`config.mk`:
```
export PLATFORM = ihp-sg13g2
export DESIGN_NAME = uart_packet_assembler
export DESIGN_NICKNAME = d
export VERILOG_FILES = /design/src/rtl/uart_packet_assembler.sv
export SDC_FILE = /design/constraint.sdc
export NUM_CORES = 1
export LEC_CHECK = 0
export ABC_AREA = 1
export BUFFER_PORTS_ARGS = -buffer_cell sg13g2_buf_4
export CAP_MARGIN = 20
export CORE_MARGIN = 22
export CORE_UTILIZATION = 55
export DETAILED_ROUTE_END_ITERATION = 7
export GPL_ROUTABILITY_DRIVEN = 0
export GPL_TIMING_DRIVEN = 0
export PLACE_DENSITY_LB_ADDON = 0.12
export SYNTH_ARGS = -nofsm -noshare
export SYNTH_HDL_FRONTEND = slang
export SYNTH_SLANG_ARGS = --single-unit
```
`constraint.sdc`:
```
create_clock -name sysclk -period 2.01 [get_ports sysclk]
set_input_delay 0.402 -clock sysclk [delete_from_list [all_inputs] [get_ports sysclk]]
set_output_delay 0.402 -clock sysclk [all_outputs]
set_load 0.02 [all_outputs]
```
`src/rtl/uart_packet_assembler.sv`:
```
// Collects UART bytes into 16-byte little-endian packets for the TileLink bridge.
// A partial packet is dropped after TIMEOUT_CYCLES consecutive idle cycles.
//
// state     | meaning
// S_IDLE    | no bytes held
// S_COLLECT | 1..15 bytes held, idle timer running
// S_FULL    | 16 bytes held, packet presented, rx stalled
module uart_packet_assembler #(
  parameter int unsigned TIMEOUT_CYCLES = 1000000
) (
  input  logic         sysclk,
  input  logic         reset,
  input  logic         rx_valid,
  output logic         rx_ready,
  input  logic [7:0]   rx_data,
  output logic         packet_valid,
  input  logic         packet_ready,
  output logic [127:0] packet_data,
  output logic         timeout_pulse,
  output logic [15:0]  timeout_count,
  output logic [4:0]   byte_count
);

  localparam int unsigned IDLE_W = $clog2(TIMEOUT_CYCLES + 1);
  localparam logic [IDLE_W-1:0] IDLE_LAST = IDLE_W'(TIMEOUT_CYCLES - 1);

  typedef enum logic [1:0] {
    S_IDLE,
    S_COLLECT,
    S_FULL
  } state_t;

  state_t            state_q;
  state_t            state_d;
  logic [IDLE_W-1:0] idle_cnt;
  logic              accept;
  logic              timeout_fire;

  always_ff @(posedge sysclk) begin
    if (reset) state_q <= S_IDLE;
    else       state_q <= state_d;
  end

  always_comb begin
    state_d      = state_q;
    rx_ready     = 1'b1;
    packet_valid = 1'b0;
    accept       = 1'b0;
    timeout_fire = 1'b0;
    unique case (state_q)
      S_IDLE: begin
        accept = rx_valid;
        if (rx_valid) state_d = S_COLLECT;
      end
      S_COLLECT: begin
        accept = rx_valid;
        // an arriving byte always wins over a timeout in the same cycle
        if (rx_valid) begin
          if (byte_count == 5'd15) state_d = S_FULL;
        end else if (idle_cnt == IDLE_LAST) begin
          timeout_fire = 1'b1;
          state_d      = S_IDLE;
        end
      end
      S_FULL: begin
        rx_ready     = 1'b0;
        packet_valid = 1'b1;
        if (packet_ready) state_d = S_IDLE;
      end
      default: state_d = S_IDLE;
    endcase
  end

  always_ff @(posedge sysclk) begin
    if (reset) begin
      packet_data   <= '0;
      byte_count    <= '0;
      idle_cnt      <= '0;
      timeout_pulse <= 1'b0;
      timeout_count <= '0;
    end else begin
      timeout_pulse <= timeout_fire;
      if (accept) begin
        packet_data[{byte_count[3:0], 3'b000} +: 8] <= rx_data;
        byte_count <= byte_count + 5'd1;
      end else if (timeout_fire || (state_q == S_FULL && packet_ready)) begin
        byte_count <= '0;
      end
      if (state_q == S_COLLECT && !accept && !timeout_fire) idle_cnt <= idle_cnt + 1'b1;
      else                                                   idle_cnt <= '0;
      if (timeout_fire && timeout_count != 16'hFFFF) timeout_count <= timeout_count + 16'd1;
    end
  end

endmodule

```
Word level (Yosys, flattened, before mapping)
Cells that the tools add are included.
{"block": "totals", "reg_bits": 172, "input_bits": 12, "output_inout_bits": 152, "word_cells": 49}
{"block": "classes", "add_sub_neg": 4, "eq_ne": 9, "shift": 2, "mux": 15, "bitwise_logic": 1, "reduce_logical": 12}
{"operator": "128-bit bitwise mux", "count": 1}
{"operator": "8-bit by 9-bit variable shift with 128-bit output (first input constant)", "count": 1}
{"operator": "8-bit by 9-bit indexed part select with 128-bit output", "count": 1}
{"operator": "20-bit by 1-bit adder with 20-bit output (second input constant)", "count": 1}
{"operator": "20-bit == test (second input constant)", "count": 1}
{"operator": "16-bit by 1-bit adder with 16-bit output (second input constant)", "count": 1}
{"operator": "16-bit != test (second input constant)", "count": 1}
{"operator": "2-bit 2-to-1 mux", "count": 5}
{"operator": "5-bit 2-to-1 mux", "count": 2}
{"operator": "7-bit negator with 9-bit output", "count": 1}
{"operator": "1-bit 2-to-1 mux", "count": 6}
{"operator": "3-bit != test (second input constant)", "count": 2}
{"operator": "2-bit one-hot mux with 3 select lines", "count": 1}
{"operator": "5-bit by 1-bit adder with 5-bit output (second input constant)", "count": 1}
{"operator": "5-bit by 4-bit == test with 1-bit output (second input constant)", "count": 1}
{"operator": "1-bit logical AND", "count": 4}
{"operator": "2-bit != test (second input constant)", "count": 2}
{"operator": "4-bit AND reduction", "count": 1}
{"operator": "2-bit OR reduction", "count": 2}
{"operator": "2-bit by 1-bit == test with 1-bit output (second input constant)", "count": 1}
{"operator": "2-bit == test (second input constant)", "count": 1}
{"operator": "1-bit logical NOT", "count": 2}
{"operator": "2-bit logical NOT", "count": 1}
{"operator": "2-bit nonzero test", "count": 1}
{"operator": "other kinds (2)", "count": 2}

Longest topological paths before layout
Gate-level depths: netlist of the first run.
{"block": "depth", "ltp_word": 8, "depth_mapped": 16, "ltp_nobuf": 15}

Worst setup path before layout of the first run
OpenSTA, ideal clock, no wires.
{"block": "synth_path", "path_kind": "register -> register", "startpoint": "register byte_count[0]", "endpoint": "register packet_data[30]", "arrival_ns": 1.430, "path_slack_ns": 0.456, "stages_incl_launch_ff": 15, "path_buffers": 3, "synth_period_minus_slack_ns": 1.554, "path_cell_list": "dfrbpq_1 -> buf_2 -> nor2_1 -> inv_1 -> nor2_1 -> nor2_1 -> nor2_1 -> inv_1 -> nor2_1 -> buf_2 -> inv_2 -> nor2_1 -> buf_2 -> o21ai_1 -> a21oi_1"}
{"block": "synth_via", "elab_chain_len": 3, "word_cells_on_any_way": 4, "classes_between": "1 x add/sub; 2 x shift; 1 x mux"}
{"element": "start, declared", "line": "21", "text": "output logic [4:0] byte_count"}
{"element": "start signal, assigned", "line": "85", "text": "byte_count <= byte_count + 5'd1;"}
{"element": "7-bit negator with 9-bit output (*)", "line": "84", "text": "packet_data[{byte_count[3:0], 3'b000} +: 8] <= rx_data;"}
{"element": "8-bit by 9-bit indexed part select with 128-bit output / 8-bit by 9-bit variable shift with 128-bit output (equally long branches)", "line": "84"}
{"element": "128-bit bitwise mux (*)", "line": "84"}
{"element": "end signal, assigned by index", "line": "84"}
{"element": "end, declared", "line": "18", "text": "output logic [127:0] packet_data,"}
Mark *: on every way between the ends. The rest lies on a longest branch, timed or not.
A chain may end at the register's enable or synchronous reset.

Worst setup path in the final report of the first run
{"block": "layout_path", "startpoint": "register byte_count[0]", "endpoint": "register packet_data[126]"}
The elaborated chain is that of the path after synthesis.

==> flow_summary.toml, run 1 <==
[final_layout]
num-nets-final = 1287
diodes = 0
layout-drive-gt1-share_pct = 19.8
syn_to_final_growth_pct = 40.3

[logic_synthesis]
post-synth-top-count-cell = "dfrbpq_1"
synthFlopType = "dfrbpq_1"
yosys-top-cells-count = "dfrbpq_1 (172), inv_1 (148), a21oi_1 (139)"
synth_top_cell_by_area = "dfrbpq_1"
synth_cell_types = 25
syn_area_per_cell_um2 = 16.3
seq_area_frac_synth_pct = 61.2
synthTopCellsByArea = "dfrbpq_1 (61%), a21oi_1 (9.2%), o21ai_1 (8.4%)"
postSynthCellCount = 846
synth_area_um2 = 13800
yosysTopAreaCellShare_pct = 61.2
ys_seq_elements = 172
synth_warnings = 1

[die]
die_y_um = 202
pin_count = 164
fp.dieW_um = 202
start_util_pct = 56.3
num_rows = 41
die-area_um2 = 40900
taps = 0
core_um2 = 24500

[clocking]
clock_latency_ps = 370
hold_buffers = 0
cts.clk_slew.worst_paths_ps = 30
clock_path_buffers = 3
cts.sinks = 172
cts_max_level = 5
cts_root_buf = "buf_8"
cts_buffers = 49
cts_tree = "built"

[global_routing]
grt_max_degree = 17
antenna_found_initial = 0
grt-ovfl-total = 0
grt_pass1_vias = 6866
track_usage_pct = 10.6
grt_pass1_wl_um = 49100

[timing]
worst_pin_slew_ps = 435
slew_headroom_pct = 82.7
final.period_utilization_pct = 92.3
skew_ps = 5.60
tns_ps = 0
final-setup-viol-count = 0
drv_slew = 0
fmaxAchievable_ghz = 0.539
drv_fanout = 1
fin_crit_ps = 1860
hold_viol_final = 0

[place]
portBuffers = 161
dp_hpwl_um = 25500

[pwr]
ir_worst_vdd_uv = 10700
p_int_mw = 7.21
swShare_pct = 16.5
power_frac_seq_pct = 54.9
combPwrFrac_pct = 4.7
p_sw_mw = 1.42
p_leak_nw = 471
p_per_area_nw_per_um2 = 447
total_power_mw = 8.63
p_clk_share_pct = 40.5

[outcome]
violations = "fanout limit"
status = "finished, violations left"

[routing]
firstDrtPassIters = 5
final_antenna_net_count = 0
drc = 0
drt-wirelength-per-cell_um = 25.5
via_per_inst = 5.38
vias = 6918
wl_um = 32700
drt_iter0_drc = 423

[setup_path]
endpoint = "packet_data[126]"
r2r_setup_slack_ps = 150
crit_start = "byte_count[0]"
start_kind = "flip-flop"
r2r_cells = 11
r2r_start = "byte_count[0]"
crit_fanout = 8
critPathKind = "flip-flop to flip-flop"
cp-end-kind = "flip-flop"
arrival_ps = 2100
worstPathRequired_ps = 2250
r2r_end = "packet_data[126]"

[run]
drv_cap = 0

[min_path]
holdCritPathClass = "input port to flip-flop"
power groups by stage:
stage / combinational (mW) / clock, mW / sequential, mW
3_3_place_gp: 0.368 / 0 / 4.77
5_1_grt: 0.449 / 3.67 / 4.74
4_1_cts: 0.394 / 3.51 / 4.74
6_report: 0.405 / 3.49 / 4.74
2_1_floorplan: 0.188 / 0 / 4.80
3_5_place_dp: 0.392 / 0 / 4.78
cells by family after synthesis:
family,Yosys count,synth area share [%]
other,1,0.0527
AO/OA/AOI/OAI,275,18.3
AND/OR/NAND/NOR,206,12.2
XOR/XNOR,1,0.105
buffers and inverters,191,8.26
flip-flops,172,61.2
per-stage QoR:
stage	setup WS (ps)	util, %	hold slack (ps)	instances	cell area, um2
final	154	79.0	254	1285	19300
after floorplan	456	-	259	1017	15000
after global placement	123	70.9	276	1178	17400
after detailed placement	-56.2	72.0	282	1215	17600
after global routing	-18.7	79.0	240	1285	19300
after CTS	-25.6	78.4	228	1276	19200
how the worst min path moves through the flow:
stage	from	cells after the start	slack (ps)	to
2_1_floorplan	idle_cnt[0]	1	260	idle_cnt[0]
3_3_place_gp	idle_cnt[0]	1	280	idle_cnt[0]
3_5_place_dp	packet_data[50]	2	280	packet_data[50]
4_1_cts	rx_data[0]	3	230	packet_data[0]
5_1_grt	rx_data[5]	3	240	packet_data[69]
6_report	rx_data[0]	3	250	packet_data[0]
placed cells by master, fill, tap and decap left out:
cell / synthesis / final
dfrbpq_1: 172 / 172
tiehi: 1 / 172
buf_4: 0 / 162
inv_1: 148 / 156
a21oi_1: 139 / 139
o21ai_1: 127 / 127
nor2_1: 96 / 89
buf_1: 31 / 67
nand2_1: 41 / 40
buf_8: 0 / 33
nor3_1: 31 / 31
buf_2: 11 / 20
nand3_1: 18 / 18
buf_16: 0 / 16
nor2_2: 2 / 9
a22oi_1: 7 / 7
inv_2: 1 / 5
nor3_2: 5 / 5
nor2b_1: 4 / 4
nand4_1: 3 / 3
nand2_2: 1 / 2
nor4_2: 0 / 1
nor4_1: 2 / 1
and3_1: 1 / 1
a21oi_2: 1 / 1
nand2b_1: 1 / 1
a221oi_1: 1 / 1
xnor2_1: 1 / 1
and2_1: 1 / 1
final cells by class:
type	count	area [um2]
flip-flops and latches	172	8430
plain buffers	42	325
inverters	149	820
clock buffers	49	1500
tie cells	172	1250
clock inverters	12	65.3
fillers	999	5140
repair buffers	207	2690
multi-input cells	482	4250
worst max-delay path, stage by stage (launching register included):
cell,delay (ps)
dfrbpq_1,180
buf_2,120
nand2_1,150
nor2_1,130
inv_1,100
nor2_1,70
inv_1,70
nor2_1,350
buf_1,190
buf_1,180
o21ai_1,90
a21oi_1,80
state kept, by name (all words and copies together), names as in the netlist:
register	cells
byte_count	5
idle_cnt	20
packet_data	128
state_q	2
timeout_count	16
timeout_pulse	1
metal layers:
| layer | vias up | GRT usage (%) | wire length [um] |
|---|---|---|---|
| Metal4 | 4 | 0.129 | 1270 |
| Metal2 | 3139 | 26.7 | 16900 |
| Metal1 | 3601 | - | - |
| Metal3 | 174 | 16.6 | 14400 |
| Metal5 | - | 0 | 77 |
repair_timing:
action | CTS | global route
gates resized for setup | 1 | 21
setup buffers | 0 | 9
pin swaps | 0 | 4
setup endpoints to repair | 10 | 74
(Power assumes the default switching activity.)
==> inputs of run 2 (changes only) <==
Settings changed: CORE_UTILIZATION 55 to 50.
Clock period 2.01 ns to 1.6 ns, I/O delays scaled along.
==> flow_summary.toml, run 2 (synthesis gave the netlist of run 1 again) <==
[outcome]
status = "finished, violations left"
violations = "fanout limit, setup timing"

[final_layout]
diodes = 0
final_cell_count_no_fill = 1363
top_regs = "packet_data: 128 flops, idle_cnt: 20 flops, timeout_count: 16 flops"
final_cell_mix = "tiehi (172), buf_4 (168), dfrbpq_1 (164)"
fin_area_um2 = 20300
fillers = 1161
final_common_cell = "tiehi"
layout-drive-gt1-share_pct = 23.7
regMostFlops = "packet_data"
final_core_util_pct = 75.3
syn_to_final_growth_pct = 47.2
layout.area.seq_um2 = 8440
num-nets-final = 1365
multi_input_area_um2 = 4420
largest_register_ffs = 128

[routing]
wl_metal4_um = 2040
route.metal3.wl_um = 15900
drt-wirelength-per-cell_um = 26.4
drc = 0
final_antenna_net_count = 0
wl_metal2_um = 18000
firstDrtPassIters = 5
via_per_inst = 5.40
vias = 7358
drt_iter0_drc = 393
wl_um = 35900

[timing]
hold_viol_final = 0
worst_pin_slew_ps = 331
drv_slew = 0
fin_crit_ps = 1620
final-setup-viol-count = 3
fmaxAchievable_ghz = 0.618
setup_ws_ps = -18.9
slew_headroom_pct = 86.8
drv_fanout = 1
rsz0062_at_grt = "true"
skew_ps = 5.50
final.period_utilization_pct = 101

[setup_path]
arrival_ps = 1870
crit_fanout = 4
cp-end-kind = "flip-flop"
critPathKind = "flip-flop to flip-flop"
start_kind = "flip-flop"
worstPathRequired_ps = 1850
r2r_cells = 13

[run]
drv_cap = 0

[pwr]
p_leak_nw = 572
ir_worst_vdd_uv = 20300
total_power_mw = 10.9
p_per_area_nw_per_um2 = 538

[global_routing]
grt_pass1_wl_um = 51600
antenna_found_initial = 0
grtUsagemetal4_pct = 0.440
grt_pass1_vias = 7191
grtUsagemetal3_pct = 16.8
top_usage_layer = "Metal2"
grt_max_degree = 17
track_usage_pct = 10.4
grt_util_metal2_pct = 25.5
grt-ovfl-total = 0

[die]
die_y_um = 210
taps = 0
pin_count = 164
core_um2 = 26900
fp.dieW_um = 210
num_rows = 43
start_util_pct = 51.2
die-area_um2 = 44100

[place]
dp.cells = 1215
placed_cell_area_um2 = 17600
dp_hpwl_um = 25900
portBuffers = 161

[clocking]
clock_latency_ps = 380
cts_root_buf = "buf_8"
cts_buffers = 49
cts.clk_slew.worst_paths_ps = 30
cts.sinks = 172
clock_path_buffers = 3
cts_max_level = 5
cts_tree = "built"

[min_path]
holdCritPathClass = "input port to flip-flop"
whs_path_depth = 3
[run 2: area by class of cell]
type	instances	area share [%]
Clock buffer	49	7.42
Clock inverter	12	0.322
Inverter	149	4.24
Tie cell	172	6.16
Multi-Input combinational cell	482	21.8
Sequential cell	172	41.6
Buffer	39	1.64
Timing Repair Buffer	288	16.8
[run 2: report_power, final]
| part | total [mW] | internal (mW) | switching (mW) |
|---|---|---|---|
| Clock | 4.40 | 2.99 | 1.42 |
| Sequential | 5.96 | 5.92 | 0.0336 |
| Combinational | 0.557 | 0.180 | 0.377 |
| Total | 10.9 | 9.09 | 1.83 |
[run 2: worst paths after layout]
| path | from | to | slack (ps) |
|---|---|---|---|
| worst min-delay path | rx_data[0] | packet_data[64] | 170 |
| worst min register to register | idle_cnt[0] | idle_cnt[0] | 260 |
| worst max-delay path | idle_cnt[0] | idle_cnt[18] | -20 |
| worst max register to register | idle_cnt[0] | idle_cnt[18] | -20 |
[run 2: metal layers]
metal	up-vias	part of all wire, %
Metal5	-	0.0084
Metal4	2	5.7
Metal3	269	44
Metal2	3324	50
Metal1	3763	-
[run 2: timing repair]
item / 4_1_cts / 5_1_grt
pin swaps: 19 / 29
setup buffers: 38 / 60
setup endpoints to repair: 127 / 115
resized for setup: 62 / 56
hold buffers: 0 / 0
hold endpoints to repair: 0 / 0
[run 2: critical path, stage by stage, from the launching register on]
cell and delay [ps]:
dfrbpq_2 190, nand2_2 70, nor3_2 100, nand4_1 140, buf_1 110, nor3_2 80
nand3_1 120, nor3_2 110, nand3_1 140, nor3_2 110, buf_2 130, nand2_1 70
nand2_1 50, a21oi_1 70
[run 2: metrics by stage]
step	hold WS [ps]	setup TNS [ps]	setup slack [ps]
after global routing	145	-1700	-173
final	166	-41.1	-18.9
after floorplan	259	0	45.9
after detailed placement	273	-38610	-635
after global placement	277	-15140	-260
after CTS	147	-457	-109
==> inputs of run 3 (changes only) <==
Settings changed: GPL_TIMING_DRIVEN 0 to not set, SKIP_LAST_GASP set to 1.
==> flow_summary.toml, run 3 (synthesis gave the netlist of run 1 again) <==
[setup_path]
worstPathRequired_ps = 1840
crit_fanout = 6
cp-end-kind = "flip-flop"
start_kind = "flip-flop"
arrival_ps = 1910
r2r_start = "idle_cnt[0]"
critPathKind = "flip-flop to flip-flop"
crit_start = "idle_cnt[0]"

[routing]
final_antenna_net_count = 0
wl_metal2_um = 16000
drt-wirelength-per-cell_um = 23.4
wl_um = 30600
via_per_inst = 5.21
drt_iter0_drc = 292
wl_metal4_um = 531
vias = 6814
route.metal3.wl_um = 14000
firstDrtPassIters = 4
drc = 0

[place]
dp_slack_ps = -9.42
placed_cell_area_um2 = 17800
dp.cells = 1231
dp_hpwl_um = 24200
portBuffers = 163

[timing]
final.period_utilization_pct = 104
slew_headroom_pct = 87.7
hold_ws_ps = 178
worst_pin_slew_ps = 309
tns_ps = -158
fin_crit_ps = 1670
setup_ws_ps = -68.2
drv_slew = 0
final-setup-viol-count = 4
drv_fanout = 1
hold_viol_final = 0
rsz0062_at_grt = "true"
skew_ps = 6.60
fmaxAchievable_ghz = 0.599

[clocking]
cts.clk_slew.worst_paths_ps = 30
cts_root_buf = "buf_8"
clock_path_buffers = 3
cts_max_level = 5
cts.sinks = 172
clock_latency_ps = 370
cts_buffers = 49
cts_tree = "built"

[pwr]
p_leak_nw = 594
ir_worst_vdd_uv = 13500
total_power_mw = 10.8
p_per_area_nw_per_um2 = 550

[global_routing]
grt_pass1_wl_um = 46600
track_usage_pct = 9.25
grt_pass1_vias = 6848
antenna_found_initial = 0
grt_max_degree = 17
grt-ovfl-total = 0

[final_layout]
final_common_cell = "tiehi"
layout-drive-gt1-share_pct = 20.6
fin_area_um2 = 19600
syn_to_final_growth_pct = 42.5
top_regs = "packet_data: 128 flops, idle_cnt: 20 flops, timeout_count: 16 flops"
regMostFlops = "packet_data"
num-nets-final = 1310
final_cell_mix = "tiehi (172), dfrbpq_1 (168), buf_4 (167)"
final_core_util_pct = 72.9
diodes = 0
largest_register_ffs = 128
final_cell_count_no_fill = 1308

[die]
fp.dieW_um = 210
num_rows = 43
core_um2 = 26900
die_y_um = 210
die-area_um2 = 44100
start_util_pct = 51.2
pin_count = 164
taps = 0

[outcome]
violations = "fanout limit, setup timing"
status = "finished, violations left"

[min_path]
holdCritPathClass = "input port to flip-flop"
hold_start = "rx_data[0]"

[run]
drv_cap = 0
## run 3: cell types whose count changed in the layout (fill, tap and decap cells not counted), moves of 8 or more
cell | before | now
nor2_1 | 70 | 88
nor2_2 | 28 | 10
buf_1 | 132 | 89
inv_1 | 146 | 155
buf_2 | 20 | 12
## run 3: final cells by class
cell class              count  area (um2)
clock inverters            12        65.3
repair buffers            272        3270
clock buffers              49        1500
multi-input cells         482        4290
tie cells                 172        1250
fillers                  1246        7280
flip-flops and latches    172        8430
inverters                 149         822
## run 3: per-layer routing
metal / global-route usage (%) / vias to the layer above / share of wire [%]
Metal5: 0 / - / 0
Metal4: 0.0300 / 0 / 1.7
Metal3: 15.2 / 111 / 46
Metal2: 22.5 / 3046 / 52
Metal1: - / 3657 / -
## run 3: where the power goes
part           switching, mW  total [mW]  internal (mW)
Clock                   1.38        4.36           2.99
Combinational          0.336       0.494          0.158
Sequential            0.0278        5.95           5.92
Total                   1.74        10.8           9.07
## run 3: path summary, 6_finish.rpt
kind                                        end  slack (ps)  cells past startpoint
worst max-delay path               idle_cnt[19]         -70                     12
worst min-delay path            packet_data[96]         180                      3
worst max register to register     idle_cnt[19]         -70                     12
worst min register to register      idle_cnt[0]         260                      1
## run 3: what timing repair did
item | CTS | global route
pin swaps | 3 | 16
resized for setup | 2 | 27
endpoints found under the setup margin | 6 | 42
hold buffers | 0 | 0
setup buffers | 10 | 6
## run 3: critical path: stages (launching register included)
cell and delay [ps]:
dfrbpq_2 190, nand2_2 60, nor3_2 90, buf_2 110, nand4_1 160, nor3_2 130, nand3_1 130, nor3_2 130
nand3_1 130, nor3_2 140, buf_8 110, nand3_1 90, a21oi_2 70
